===== config.mk =====
export PLATFORM = ihp-sg13g2
export DESIGN_NAME = divisor_sequencial
export DESIGN_NICKNAME = d
export VERILOG_FILES = /design/src/rtl/divisor_sequencial_pkg.sv /design/src/rtl/divisor_sequencial_subtrator.sv /design/src/rtl/divisor_sequencial.sv
export SDC_FILE = /design/constraint.sdc
export NUM_CORES = 1
export LEC_CHECK = 0
export BUFFER_PORTS_ARGS = -buffer_cell sg13g2_buf_4
export CAP_MARGIN = 30
export CORE_MARGIN = 24
export CORE_UTILIZATION = 44
export DETAILED_ROUTE_END_ITERATION = 16
export PLACE_DENSITY = 0.63
export SETUP_SLACK_MARGIN = 0.15
export SKIP_CTS_REPAIR_TIMING = 1
export SYNTH_ARGS = -nofsm -noshare
export SYNTH_HDL_FRONTEND = slang
export SYNTH_SLANG_ARGS = --single-unit

===== constraint.sdc =====
create_clock -name clk -period 1.9 [get_ports clk]
set_input_delay 0.19 -clock clk [delete_from_list [all_inputs] [get_ports clk]]
set_output_delay 0.19 -clock clk [all_outputs]
set_load 0.01 [all_outputs]

===== src/rtl/divisor_sequencial_pkg.sv =====
// Shared definitions for the sequential divider: default operand width and FSM states.
package divisor_sequencial_pkg;

  localparam int TAM_DEF = 8;

  typedef enum logic [1:0] {
    IDLE = 2'd0,
    CALC = 2'd1,
    DONE = 2'd2
  } state_t;

endpackage


===== src/rtl/divisor_sequencial_subtrator.sv =====
// Combinational W+1 bit subtractor, same form as somador; MSB of the result is the borrow.
module divisor_sequencial_subtrator #(
  parameter int W = 8
) (
  input  logic [W:0] a_i,
  input  logic [W:0] b_i,
  output logic [W:0] dif_o
);

  assign dif_o = a_i - b_i;

endmodule


===== src/rtl/divisor_sequencial.sv =====
// Restoring shift-subtract unsigned divider, one quotient bit per clock, start/busy/done handshake.
module divisor_sequencial
  import divisor_sequencial_pkg::*;
#(
  parameter int TAM = TAM_DEF
) (
  input  logic           clk,
  input  logic           rst_n,
  input  logic           start,
  input  logic [TAM-1:0] dividendo,
  input  logic [TAM-1:0] divisor,
  output logic           busy,
  output logic           done,
  output logic [TAM-1:0] quociente,
  output logic [TAM-1:0] resto,
  output logic           div_zero
);

  localparam int CW = $clog2(TAM + 1);

  state_t         state_q, state_d;
  logic [TAM-1:0] rem_q, rem_d;
  logic [TAM-1:0] qacc_q, qacc_d;
  logic [TAM-1:0] dvsr_q, dvsr_d;
  logic [TAM-1:0] quo_q, quo_d;
  logic [TAM-1:0] resto_q, resto_d;
  logic [CW-1:0]  cnt_q, cnt_d;
  logic           dz_q, dz_d;

  logic [TAM:0]   trial;
  logic           borrow;
  logic [TAM-1:0] rem_nx, qacc_nx;

  divisor_sequencial_subtrator #(.W(TAM)) u_sub (
    .a_i   ({rem_q, qacc_q[TAM-1]}),
    .b_i   ({1'b0, dvsr_q}),
    .dif_o (trial)
  );

  // rem_q < divisor always holds, so the trial result fits in TAM bits unless it borrowed
  assign borrow  = trial[TAM];
  assign rem_nx  = borrow ? {rem_q[TAM-2:0], qacc_q[TAM-1]} : trial[TAM-1:0];
  assign qacc_nx = {qacc_q[TAM-2:0], ~borrow};

  always_comb begin
    state_d = state_q;
    rem_d   = rem_q;
    qacc_d  = qacc_q;
    dvsr_d  = dvsr_q;
    cnt_d   = cnt_q;
    quo_d   = quo_q;
    resto_d = resto_q;
    dz_d    = dz_q;
    case (state_q)
      IDLE: begin
        if (start) begin
          if (divisor != '0) begin
            dvsr_d  = divisor;
            rem_d   = '0;
            qacc_d  = dividendo;
            cnt_d   = CW'(TAM);
            state_d = CALC;
          end else begin
            quo_d   = '1;
            resto_d = dividendo;
            dz_d    = 1'b1;
            state_d = DONE;
          end
        end
      end
      CALC: begin
        rem_d  = rem_nx;
        qacc_d = qacc_nx;
        cnt_d  = cnt_q - CW'(1);
        if (cnt_q == CW'(1)) begin
          quo_d   = qacc_nx;
          resto_d = rem_nx;
          dz_d    = 1'b0;
          state_d = DONE;
        end
      end
      DONE:    state_d = IDLE;
      default: state_d = IDLE;
    endcase
  end

  always_ff @(posedge clk) begin
    if (!rst_n) begin
      state_q <= IDLE;
      rem_q   <= '0;
      qacc_q  <= '0;
      dvsr_q  <= '0;
      cnt_q   <= '0;
      quo_q   <= '0;
      resto_q <= '0;
      dz_q    <= 1'b0;
    end else begin
      state_q <= state_d;
      rem_q   <= rem_d;
      qacc_q  <= qacc_d;
      dvsr_q  <= dvsr_d;
      cnt_q   <= cnt_d;
      quo_q   <= quo_d;
      resto_q <= resto_d;
      dz_q    <= dz_d;
    end
  end

  assign busy      = (state_q == CALC);
  assign done      = (state_q == DONE);
  assign quociente = quo_q;
  assign resto     = resto_q;
  assign div_zero  = dz_q;

endmodule

# Yosys cells after proc, flatten, opt, wreduce, memory -nomap -nowiden

Index checks and enable logic that the tools add are counted.

Bitwise operators: 1
Add/sub/neg operators: 2
Reduce and logical (&&, ||, !) cells: 7
Eq/ne operators: 7
Mux-type cells: 26

Operator list:

| operator            | count |
|---|---|
| $mux 8              | 11 |
| $pmux 8 s2          | 4 |
| $sub 9x8->9         | 1 |
| $mux 4              | 2 |
| $pmux 4 s2          | 1 |
| $reduce_bool 8->1   | 1 |
| $mux 2              | 3 |
| $ne 2x2->1 const B  | 3 |
| $reduce_and 3->1    | 2 |
| $eq 4x1->1 const B  | 1 |
| $pmux 2 s2          | 1 |
| $reduce_and 4->1    | 1 |
| $sub 4x1->4 const B | 1 |
| $mux 1              | 3 |
| $eq 2x1->1 const B  | 1 |
| $eq 2x2->1 const B  | 1 |
| $logic_not 2->1     | 1 |
| $ne 2x1->1 const B  | 1 |
| $pmux 1 s2          | 1 |
| $reduce_and 2->1    | 1 |
| $reduce_bool 2->1   | 1 |
| $not 1->1           | 1 |

Bits of input ports: 19
Flip-flop bits (word level): 47
Logic and storage cells: 51
Output and inout port bits: 19

# Longest topological paths before layout

Gate-level depths: netlist (run 1).

Depth after elaboration: 4
Mapped depth: 10
Depth with buffers taken out: 7

# Cells and area by module

A second synthesis (run 1) with hierarchy kept.

Cell total of the unflattened synthesis: 324
Area, all modules: 5,065.7 um^2

By module, submodules not included:

| module                       | times used | seq. area each (um^2) | cells each | area an instance (um^2) |
|---|---|---|---|---|
| divisor_sequencial           | 1          | 2,302.5               | 258        | 4,407.1 |
| divisor_sequencial_subtrator | 1          | 0.0                   | 66         | 658.6 |

# Least setup slack after synthesis (run 1)

Ideal clock, no wire load.

Path type: register to register
From: register rem_q[3]
To: register rem_q[2]
Data arrival time: 1.264 ns
Setup slack: 0.514 ns
Path buffers: 3
Data required time: 1.778 ns
Library setup time: 0.122 ns
Clock period less this slack: 1.386 ns
Stages on the path, launching flop included: 11
Path through: dfrbpq_1 > buf_2 > nand2b_1 > nand2_1 > nor4_1 > a22oi_1 > buf_4 > xnor2_1 > buf_2 > or4_1 > nand4_1

Word-level cells in the longest chain between the ends: 3

RTL lines:

| item                   | line                               | text |
|---|---|---|
| start, declared        | divisor_sequencial.sv:22           | `logic [TAM-1:0] rem_q, rem_d;` |
| start signal, assigned | divisor_sequencial.sv:99           | `rem_q <= rem_d;` |
| $sub 9x8->9            | divisor_sequencial_subtrator.sv:10 | `assign dif_o = a_i - b_i;` |
| $mux 8                 | divisor_sequencial.sv:42           | `assign rem_nx = borrow ? {rem_q[TAM-2:0], qacc_q[TAM-1]} : trial[TAM-1:0];` |
| $pmux 8 s2             | divisor_sequencial.sv:54           | `case (state_q)` |

Every way passes these cells.
A chain may end at the register's enable or synchronous reset.

# Worst setup path in the final report (run 1)

From: register qacc_q[7]
To: register resto_q[2], in the netlist resto[2]

Word-level cells in the longest chain between the ends: 4

RTL lines:

| item                   | line                               | text |
|---|---|---|
| start, declared        | divisor_sequencial.sv:23           | `logic [TAM-1:0] qacc_q, qacc_d;` |
| start signal, assigned | divisor_sequencial.sv:100          | `qacc_q <= qacc_d;` |
| $sub 9x8->9            | divisor_sequencial_subtrator.sv:10 |  |
| $mux 8                 | divisor_sequencial.sv:42           |  |
| $mux 8                 | divisor_sequencial.sv:75           | `if (cnt_q == CW'(1)) begin` |
| $pmux 8 s2             | divisor_sequencial.sv:54           |  |
| end signal, assigned   | divisor_sequencial.sv:104          | `resto_q <= resto_d;` |
| end, declared          | divisor_sequencial.sv:26           | `logic [TAM-1:0] resto_q, resto_d;` |

Every way passes these cells. The select of a mux whose other input is x is not followed.

==> key figures, run 1 <==
STA
  • Skew final: 0.00498 ns
  • Max-fanout violation count: 0
  • Setup violators final: 0
  • Fin crit share: 87.6%
  • Setup TNS: 0 ns
  • Final Hold Viols: 0
  • RSZ-0062 raised after global routing: yes
  • Worst slew pin tran: 0.262 ns
  • Worst slew margin: 89.5%
  • Final Max Tran Viols: 0
  • Max Clk Rate: 0.601 GHz
  • Fin crit period: 1.66 ns

Worst setup path
  • Crit Path Class: reg -> reg
  • Worst setup startpoint: qacc_q[7]
  • End of the critical path: resto[2]
  • Most Frequent Cell on Critical Path: buf_2
  • Buffers & Inverters on Critical Path: 3
  • CP Max Fanout: 8
  • CP max-delay cell: dfrbpq_2
  • Critical path required time: 2.01 ns
  • Worst path top cell family by delay: simple AND/OR/NAND/NOR gates
  • CP Capture Type: flop
  • Critical path arrival: 1.78 ns
  • Reg2reg start: qacc_q[7]
  • R2R setup slack: 0.24 ns
  • Critical Path Start Type: flop
  • WP depth: 10
  • Reg2reg path depth: 10
  • Delay of the slowest critical-path stage: 0.22 ns
  • Critical path cell sequence: nand3b_1 -> buf_4 -> nand3_1 -> o21ai_1 -> a22oi_1 -> xnor2_1 -> buf_2 -> buf_2 -> or4_1 -> nand4_1
  • FF-to-FF End: resto[2]

Layout
  • Fin nets: 498
  • Area delta synth->final: 21.1%
  • Final core occ: 55.4%
  • Number of diodes: 0
  • Fraction of layout cells with a size suffix above 1: 11.5%
  • Non-Filler Instances: 478
  • Layout fillers: 682

Die
  • DIE HEIGHT: 158 microns
  • I/O pin total: 38
  • Die Area: 0.0249 sq mm
  • Core ar.: 0.0116 sq mm
  • Row count: 28
  • Die X: 158 microns
  • N_taps: 0
  • Initial Utilization: 45.8%

Yosys
  • Top_reg_cell synth: dfrbpq_1
  • Register bit count reported by yosys: 47
  • Sequential share of the synthesized area: 43.4%
  • Cell with the most instances after synthesis: dfrbpq_1
  • Ys Warns: 1
  • Avg Cell Area, Syn: 14.4 sq um
  • Post-synth top cells: dfrbpq_1, nand2_1, nor2_1
  • Synth unique cells: 31
  • Synth area leader: dfrbpq_1
  • Post-synth design cell area: 0.00530 sq mm
  • Yosys top cell area share: 43.4%
  • Cell count after synthesis: 368
  • Largest cells by area after synthesis: dfrbpq_1, a21oi_1, o21ai_1, nand2_1, nor2_1

Route
  • DR DRC count: 0
  • Metal4 wire len: 168 microns
  • Highest routed layer: Metal4
  • DR vias/cell: 5.93
  • 1st-iter DRT viols: 170
  • Routed wl Metal3: 5.12 mm
  • Wl on Metal2: 6.01 mm
  • Routed Antenna Nets: 0
  • DR pass1 iterations: 4
  • Routed WL: 11.3 mm
  • Vias post-DR: 2834
  • Avg WL per Cell: 23.6 microns

Clock tree
  • Clk Latency, worst-skew pair: 0.23 ns
  • Clk root buf: buf_4
  • Clock-pin slew on the worst setup and hold paths: 0.05 ns
  • Max clock buf depth: 2
  • CTS HTree Levels: 3
  • CTS tree: done
  • CTS buffer count: 9
  • Num Clock Sinks: 47

Pwr
  • Leakage: 0.346 uW
  • Worst vdd ir: 4.56 mV
  • Pwr Total: 2290 uW
  • Pwr/cell area: 356 mW/mm^2

Placement
  • HPWL Detailed: 9.01 mm
  • Placed cell count: 462
  • Gpl congestion: 0.478
  • Number of buffers added on ports: 37

GRT
  • GR Util All Layers: 6.36%
  • Vias in the first global route: 2851
  • GRT Residual Overflow: 0
  • Initial antenna violation count: 0
  • First-pass GRT wire length: 17.8 mm
  • Largest net degree at the start of global routing: 9

Run
  • Max Cap Viol: 0

Outcome
  • Status: completed

Hold path
  • Worst Hold Class: in -> reg
-- per-stage QoR --
stage	area, sq um	hold WS (ns)	worst slack, ns
2_1_floorplan	5630	0.293	0.514
3_3_place_gp	6220	0.312	0.212
3_5_place_dp	6220	0.304	0.167
4_1_cts	6350	0.119	0.212
5_1_grt	6420	0.107	0.125
6_report	6420	0.126	0.236
-- cells in the final DEF, fill, tap and decap left out, types with 7 or more instances in the layout --
cell type | Yosys | final
nand2_1 | 34 | 34
o21ai_1 | 31 | 31
nand2b_1 | 24 | 22
buf_1 | 17 | 36
tiehi | 1 | 47
nand4_1 | 9 | 9
or4_1 | 8 | 8
nand3_1 | 24 | 24
nor2_1 | 32 | 32
nor4_1 | 10 | 10
a21oi_1 | 31 | 31
buf_4 | 2 | 47
nor3_1 | 19 | 19
a221oi_1 | 8 | 8
nor2b_1 | 8 | 8
dfrbpq_1 | 47 | 46
inv_1 | 15 | 16
and2_1 | 7 | 7
xnor2_1 | 8 | 8
-- layout make-up --
class / instances / area, sq um / share of cell area, %
clock inverter: 1 / 5.44 / 0.0848
tie: 47 / 341 / 5.31
clock buffer: 9 / 131 / 2.04
timing repair buffer: 78 / 849 / 13.2
inverter: 15 / 81.6 / 1.27
sequential: 47 / 2300 / 35.9
multi-input combinational: 281 / 2710 / 42.2
-- worst register-to-register path, delay by kind of cell (launching register included) --
family | cells | stage delay, ns
AO/OA/AOI/OAI | 2 | 0.36
flip-flops | 1 | 0.22
buffers and inverters | 3 | 0.34
XOR/XNOR | 1 | 0.15
AND/OR/NAND/NOR | 4 | 0.46
-- power by group --
group,switching (uW),internal (uW)
Combinational,240,179
Sequential,43.7,1430
Clock,221,176
Total,504,1780
-- how the worst min path moves through the flow --
stage,endpoint,slack [ns],start,cells after the start
floorplan,dvsr_q[1],0.29,dvsr_q[1],2
CTS,dvsr_q[0],0.12,divisor[0],3
detailed placement,div_zero,0.30,div_zero,2
global route,dvsr_q[0],0.11,divisor[0],3
finish,dvsr_q[0],0.13,divisor[0],3
global placement,div_zero,0.31,div_zero,2
-- per-layer routing --
metal,vias up,GRT usage (%)
Metal2,1286,15.8
Metal4,0,0
Metal5,-,0
Metal1,1510,-
Metal3,38,10.2
-- registers in the layout, indices dropped and copies added (netlist names) --
register / cells
cnt_q: 4
div_zero: 1
rem_q: 8
resto: 8
dvsr_q: 8
state_q: 2
quociente: 8
qacc_q: 8
-- cell families after synthesis --
| family | count (synthesis) | share of synthesized area (%) |
|---|---|---|
| compound gates | 82 | 15.5 |
| xor+xnor | 10 | 2.74 |
| buf+inv | 39 | 5.55 |
| flops | 47 | 43.4 |
| mux | 2 | 0.685 |
| other cells | 1 | 0.137 |
| simple gates | 187 | 32.0 |
Note: power is estimated with default switching activity, not from simulation.
==> inputs of run 2 (changes only) <==
ABC_AREA = 1   (was not set)
PLACE_DENSITY = 0.64   (was 0.63)
==> key figures, run 2 <==
STA
  • Worst slew pin tran: 0.255 ns (-0.00716 ns)
  • Final Hold Viols: 0 (unchanged)
  • Max Clk Rate: 0.583 GHz (-3.0%)
  • Worst slew margin: 89.8% (+0.29 points)
  • Final Max Tran Viols: 0 (unchanged)
  • Fin crit period: 1.72 ns (+0.0513 ns)
  • Setup TNS: 0 ns (unchanged)
  • RSZ-0062 raised after global routing: yes
  • Skew final: 0.00547 ns (+0.000487 ns)
  • Max-fanout violation count: 0 (unchanged)
  • Crit path setup slack, layout: 0.185 ns (-0.0513 ns)
  • Setup violators final: 0 (unchanged)
  • Fin crit share: 90.3% (+2.7 points)

Layout
  • Layout fillers: 597 (-12%)
  • Fin nets: 449 (-9.8%)
  • Fraction of layout cells with a size suffix above 1: 21.2% (+9.7 points)
  • Most common cell after layout, fill and taps aside: tiehi
  • Most frequent cells in the layout: tiehi, buf_4, nand2_1
  • Number of diodes: 0 (unchanged)
  • Area delta synth->final: 26.7%

Route
  • Routed WL: 9.02 mm (-20%)
  • Routed Antenna Nets: 0 (unchanged)
  • Vias post-DR: 2278 (-20%)
  • DR DRC count: 0 (unchanged)
  • DR vias/cell: 5.31 (-10%)
  • DR pass1 iterations: 4 (unchanged)
  • Avg WL per Cell: 21.0 microns (-11%)
  • 1st-iter DRT viols: 155 (-8.8%)

GRT
  • Largest net degree at the start of global routing: 9 (unchanged)
  • GRT Residual Overflow: 0 (unchanged)
  • First-pass GRT wire length: 14.2 mm (-20%)
  • Vias in the first global route: 2353 (-17%)
  • Initial antenna violation count: 0 (unchanged)
  • GR Util All Layers: 5.71% (-0.65 points)

Yosys
  • Post-synth top cells: nand2_1, dfrbpq_1, a21oi_1
  • Top_reg_cell synth: dfrbpq_1
  • Yosys top cell area share: 50.2% (+6.7 points)
  • Register bit count reported by yosys: 47 (unchanged)
  • Synth unique cells: 25 (-19%)
  • Cell count after synthesis: 317 (-14%)
  • Sequential share of the synthesized area: 50.2% (+6.7 points)
  • Avg Cell Area, Syn: 14.5 sq um (+0.51%)
  • Ys Warns: 1 (unchanged)
  • Cell with the most instances after synthesis: nand2_1
  • Synth area leader: dfrbpq_1
  • Post-synth design cell area: 0.00459 sq mm (-13%)
  • Largest cells by area after synthesis: dfrbpq_1, nand2_1, a21oi_1, o21ai_1, nor2_1

Die
  • Die Area: 0.0225 sq mm (-9.4%)
  • Die X: 150 microns (-4.8%)
  • Row count: 26 (-7.1%)
  • Core ar.: 0.0100 sq mm (-14%)
  • N_taps: 0 (unchanged)
  • I/O pin total: 38 (unchanged)
  • Initial Utilization: 45.9% (+0.13 points)
  • DIE HEIGHT: 150 microns (-4.8%)

Clock tree
  • Max clock buf depth: 2 (unchanged)
  • CTS tree: done
  • Clk root buf: buf_4
  • Clock-pin slew on the worst setup and hold paths: 0.05 ns (about the same)
  • CTS HTree Levels: 3 (unchanged)
  • CTS buffer count: 9 (unchanged)
  • Num Clock Sinks: 47 (unchanged)
  • Clk Latency, worst-skew pair: 0.23 ns (about the same)

Hold path
  • Hold Path Stages: 3 (unchanged)
  • Hold EP: qacc_q[6]
  • Hold_sp: rst_n
  • Worst Hold Class: in -> reg

Worst setup path
  • CP max-delay cell: dfrbpq_2
  • CP Capture Type: flop
  • CP Max Fanout: 7 (-1)
  • Crit Path Class: reg -> reg
  • Delay of the slowest critical-path stage: 0.21 ns (about the same)
  • Critical Path Start Type: flop
  • FF-to-FF End: rem_q[7]
  • Worst setup startpoint: dvsr_q[0]
  • Reg2reg start: dvsr_q[0]
  • Reg2reg path depth: 20 (+10)
  • R2R setup slack: 0.18 ns (-0.05 ns)
  • Critical path required time: 2.01 ns (about the same)
  • Critical path cell sequence: inv_4 -> nor2_2 -> o21ai_1 -> nand2_1 -> nand2_2 -> nand2_2 -> nand2_2 -> nand2_2 -> nand2_2 -> nand3_1 -> nand2_2 -> nand2_2 -> nand2_2 -> nand2_2 -> buf_2 -> nor2_2 -> nand2_2 -> nand2_2 -> nor2_1 -> nor2_1
  • Critical path arrival: 1.83 ns (+0.05 ns)
  • Most Frequent Cell on Critical Path: nand2_2

Pwr
  • Pwr/cell area: 393 mW/mm^2 (+10%)
  • Worst vdd ir: 4.35 mV (-4.5%)
  • Leakage: 0.282 uW (-19%)

Outcome
  • Status: completed

Placement
  • HPWL Detailed: 7.03 mm (-22%)
  • Gpl congestion: 0.476 (-0.44%)
  • Number of buffers added on ports: 37 (unchanged)
  • Worst slack at placement: 0.232 ns (+0.0647 ns)

Run
  • Max Cap Viol: 0 (unchanged)
==> run 2: cell count changes in the layout (fill, tap and decap cells not counted), moves of 8 or more <==
cell	delta
or4_1	-8
a221oi_1	-8
nand2b_1	-18
nor3_1	-17
nand2_2	+27
nor4_1	-8
nand3_1	-17
nand2_1	+11
nor2_2	+9
==> run 2: worst max-delay path, delay by kind of cell, from the launching register on <==
kind | cells | cell delay (ns)
compound gates | 1 | 0.12
buf+inv | 2 | 0.13
flops | 1 | 0.21
simple gates | 17 | 1.13
==> run 2: how the worst max path moves through the flow <==
stage                           to  slack, ns  depth (start not counted)
after detailed placement  resto[4]       0.23                         18
after CTS                 resto[4]       0.20                         18
after global placement    rem_q[4]       0.33                         19
after global routing      rem_q[5]       0.05                         20
after floorplan           rem_q[7]       0.50                         19
final                     rem_q[7]       0.18                         20
==> run 2: layout make-up <==
cell class              instances  area, sq um  share of cell area, %
tie cells                      47          341                   5.87
flip-flops and latches         47         2310                   39.7
clock buffers                   9          131                   2.25
repair buffers                 70          778                   13.4
clock inverters                 1         5.44                 0.0936
multi-input cells             230         2100                   36.2
inverters                      25          147                   2.53
==> run 2: metrics by stage <==
step | cells | power (uW) | hold WS [ns] | utilization (%) | area [sq um]
final | 429 | 2290 | 0.138 | 58.1 | 5820
after detailed placement | 408 | 1870 | 0.299 | 54.9 | 5490
after floorplan | 363 | 1730 | 0.271 | - | 4920
after global placement | 408 | 1860 | 0.292 | 54.9 | 5490
after global routing | 429 | 2410 | 0.112 | 58.1 | 5820
after CTS | 418 | 2260 | 0.126 | 56.3 | 5630
==> run 2: routing by layer <==
| layer | track usage [%] | routed length [microns] | vias to the layer above |
|---|---|---|---|
| Metal1 | - | - | 1249 |
| Metal2 | 14.3 | 4910 | 1005 |
| Metal3 | 9.12 | 3960 | 24 |
| Metal4 | 0 | 155 | 0 |
| Metal5 | 0 | 0 | - |
==> run 2: cell families (layout without fill, tap and decap cells) <==
family                 count (synthesis)  count (layout)  share of synthesized area [%]
XOR/XNOR                              11              11                           3.48
AND/OR/NAND/NOR                      140             140                           24.3
buffers and inverters                 39             105                           5.93
flip-flops                            47              47                           50.2
AO/OA/AOI/OAI                         79              79                           15.9
other                                  1              47                          0.158
==> run 2: power breakdown <==
| part | total (uW) | internal (uW) | switching (uW) |
|---|---|---|---|
| registers | 1490 | 1450 | 42.6 |
| logic | 408 | 173 | 235 |
| clock network | 391 | 176 | 215 |
| total | 2290 | 1790 | 493 |
==> inputs of run 3 (changes only) <==
PLACE_DENSITY = 0.63   (was 0.64)
REMOVE_ABC_BUFFERS = 1   (was not set)
SYNTH_HIERARCHICAL = 1   (was not set)
==> key figures, run 3 <==
Yosys
  • Cell with the most instances after synthesis: nand2_1
  • Synth area leader: dfrbpq_1
  • Register bit count reported by yosys: 47 (unchanged)
  • Yosys top cell area share: 47.0% (-3.1 points)
  • Ys Warns: 4 (+3)
  • Sequential share of the synthesized area: 47.0% (-3.1 points)
  • Synth unique cells: 22 (-12%)
  • Avg Cell Area, Syn: 14.2 sq um (-2.0%)
  • Largest cells by area after synthesis: dfrbpq_1, nand2_1, nand3_1, a21oi_1, nor2_2
  • Cell count after synthesis: 345 (+8.8%)
  • Post-synth design cell area: 0.00490 sq mm (+6.7%)
  • Post-synth top cells: nand2_1, dfrbpq_1, nand3_1
  • Top_reg_cell synth: dfrbpq_1

STA
  • Fin crit share: 88.9% (-1.3 points)
  • Setup TNS: 0 ns (unchanged)
  • Worst slew pin tran: 0.271 ns (+0.0161 ns)
  • Skew final: 0.00683 ns (+0.00136 ns)
  • Hold slack: 0.153 ns (+0.0154 ns)
  • Setup violators final: 0 (unchanged)
  • Fin crit period: 1.69 ns (-0.0256 ns)
  • Worst slew margin: 89.2% (-0.64 points)
  • Max Clk Rate: 0.592 GHz (+1.5%)
  • RSZ-0062 raised after global routing: yes
  • Max-fanout violation count: 0 (unchanged)
  • Final Max Tran Viols: 0 (unchanged)
  • Final Hold Viols: 0 (unchanged)

Hold path
  • Worst Hold Class: in -> reg
  • Hold_sp: divisor[2]

Pwr
  • Pwr Total: 2440 uW (+6.5%)
  • Int Pwr: 1870 uW (+4.2%)
  • Leakage: 0.316 uW (+12%)
  • Register share of total power: 61.8% (-3.3 points)
  • Worst vdd ir: 3.53 mV (-19%)
  • Clk pwr share: 16.0% (-1.1 points)
  • Gate power share: 22.2% (+4.4 points)
  • Pwr/cell area: 396 mW/mm^2 (+0.59%)
  • Sw frac: 23.2% (+1.7 points)
  • P_sw: 566 uW (+15%)

Clock tree
  • CTS buffer count: 9 (unchanged)
  • CTS tree: done
  • Clock-pin slew on the worst setup and hold paths: 0.05 ns (about the same)
  • CTS HTree Levels: 3 (unchanged)
  • Clk root buf: buf_4
  • Num Clock Sinks: 47 (unchanged)
  • Max clock buf depth: 2 (unchanged)
  • Clk Latency, worst-skew pair: 0.23 ns (about the same)

Route
  • Routed Antenna Nets: 0 (unchanged)
  • Routed WL: 9.22 mm (+2.2%)
  • DR vias/cell: 5.16 (-2.8%)
  • 1st-iter DRT viols: 121 (-22%)
  • Avg WL per Cell: 20.1 microns (-4.5%)
  • DR DRC count: 0 (unchanged)
  • Vias post-DR: 2368 (+4.0%)
  • DR pass1 iterations: 4 (unchanged)

Die
  • N_taps: 0 (unchanged)
  • Die Area: 0.0236 sq mm (+4.5%)
  • Die X: 153 microns (+2.2%)
  • Initial Utilization: 45.6% (-0.25 points)
  • Row count: 27 (+3.8%)
  • DIE HEIGHT: 153 microns (+2.2%)
  • Core ar.: 0.0107 sq mm (+7.3%)
  • I/O pin total: 38 (unchanged)

Worst setup path
  • Crit Path Class: reg -> reg
  • Critical path arrival: 1.80 ns (-0.03 ns)
  • Critical Path Start Type: flop
  • Critical path required time: 2.01 ns (about the same)
  • CP Max Fanout: 4 (-3)
  • CP Capture Type: flop
  • Worst setup startpoint: dvsr_q[1]
  • Reg2reg start: dvsr_q[1]

GRT
  • Metal2 Use GR: 14.6% (+0.26 points)
  • Vias in the first global route: 2459 (+4.5%)
  • GRT Residual Overflow: 0 (unchanged)
  • GR Util All Layers: 5.56% (-0.15 points)
  • First-pass GRT wire length: 15.1 mm (+6.3%)
  • GR peak layer: Metal2
  • Metal3 Track Usage GR: 8.37% (-0.75 points)
  • Metal4 GRT Util: 0% (unchanged)
  • Largest net degree at the start of global routing: 9 (unchanged)
  • Initial antenna violation count: 0 (unchanged)

Placement
  • HPWL Detailed: 7.37 mm (+4.9%)
  • Number of buffers added on ports: 37 (unchanged)
  • Gpl congestion: 0.492 (+3.4%)

Layout
  • Most frequent cells in the layout: buf_4, tiehi, dfrbpq_1
  • Fin nets: 479 (+6.7%)
  • Fraction of layout cells with a size suffix above 1: 26.1% (+4.9 points)
  • Area delta synth->final: 25.7%
  • Number of diodes: 0 (unchanged)

Run
  • Max Cap Viol: 0 (unchanged)

Outcome
  • Status: completed
==> run 3: cell count changes in the layout (fill, tap and decap cells not counted), moves of 5 or more <==
| cell | previous run | this run |
|---|---|---|
| inv_1 | 22 | 30 |
| nand3_1 | 7 | 37 |
| nand2_2 | 27 | 34 |
| and2_1 | 5 | 0 |
| o21ai_1 | 35 | 18 |
| nand2_1 | 45 | 36 |
| nor2_2 | 9 | 26 |
| nor3_1 | 2 | 9 |
| a21oi_1 | 38 | 30 |
==> run 3: final cells by class <==
class | count | area [sq um]
Fill cell | 617 | 4570
Multi-Input combinational cell | 251 | 2370
Sequential cell | 47 | 2310
Timing Repair Buffer | 70 | 789
Tie cell | 48 | 348
Inverter | 33 | 205
Clock buffer | 9 | 131
Clock inverter | 1 | 5.44
==> run 3: per-stage QoR <==
| stage | std cells | instance area (sq um) | setup WS, ns | util (%) |
|---|---|---|---|---|
| after floorplan | 379 | 5130 | 0.200 | - |
| after global placement | 441 | 5850 | 0.0701 | 54.6 |
| after global routing | 459 | 6150 | 0.0276 | 57.4 |
| after CTS | 451 | 5990 | 0.0291 | 55.8 |
| after detailed placement | 441 | 5850 | 0.0488 | 54.6 |
| final | 459 | 6150 | 0.210 | 57.4 |
==> run 3: path summary, 6_finish.rpt <==
check	end	slack (ns)	depth (start not counted)
worst min register to register	quociente[7]	0.29	2
worst min-delay path	dvsr_q[2]	0.15	3
worst max register to register	resto[7]	0.21	25
worst max-delay path	resto[7]	0.21	25
==> run 3: routing by layer <==
| metal | part of all wire [%] | vias to the layer above | routed length, microns |
|---|---|---|---|
| Metal1 | - | 1320 | - |
| Metal2 | 55 | 1007 | 5070 |
| Metal3 | 42 | 39 | 3890 |
| Metal4 | 2.8 | 2 | 254 |
| Metal5 | 0.033 | - | 3 |
==> run 3: logic make-up (layout without fill, tap and decap cells) <==
group	Yosys count	after routing	synth area share [%]
buffers and inverters	45	113	6.04
other	2	48	0.297
flip-flops	47	47	47.0
AO/OA/AOI/OAI	49	49	9.19
XOR/XNOR	15	15	4.45
AND/OR/NAND/NOR	187	187	33.0
==> run 3: critical path, cell delays in order (launching register included) <==
cell and delay [ns]:
dfrbpq_2 0.21, inv_4 0.03, nor2_2 0.06, o21ai_1 0.08, nand2_1 0.06, nand2_2 0.06, nand2_2 0.04, nand2_2 0.06
nand2_2 0.04, nand2_2 0.05, nand2_2 0.03, nand2_2 0.06, nand2_2 0.04, nand2_2 0.06, nand2_2 0.04, nand2_1 0.06
nand2_2 0.04, nand2_2 0.06, nor2_2 0.09, buf_2 0.12, nand2_2 0.05, nand2_2 0.04, nor2b_1 0.04, nand3_1 0.04
nand2_1 0.07, nor2_2 0.05
==> run 3: power groups by stage <==
| stage | Clock [uW] | Combinational (uW) | Sequential [uW] |
|---|---|---|---|
| after floorplan | 0 | 320 | 1510 |
| after global placement | 0 | 485 | 1520 |
| after detailed placement | 0 | 488 | 1520 |
| after CTS | 407 | 490 | 1500 |
| after global routing | 448 | 602 | 1510 |
| final | 390 | 540 | 1500 |
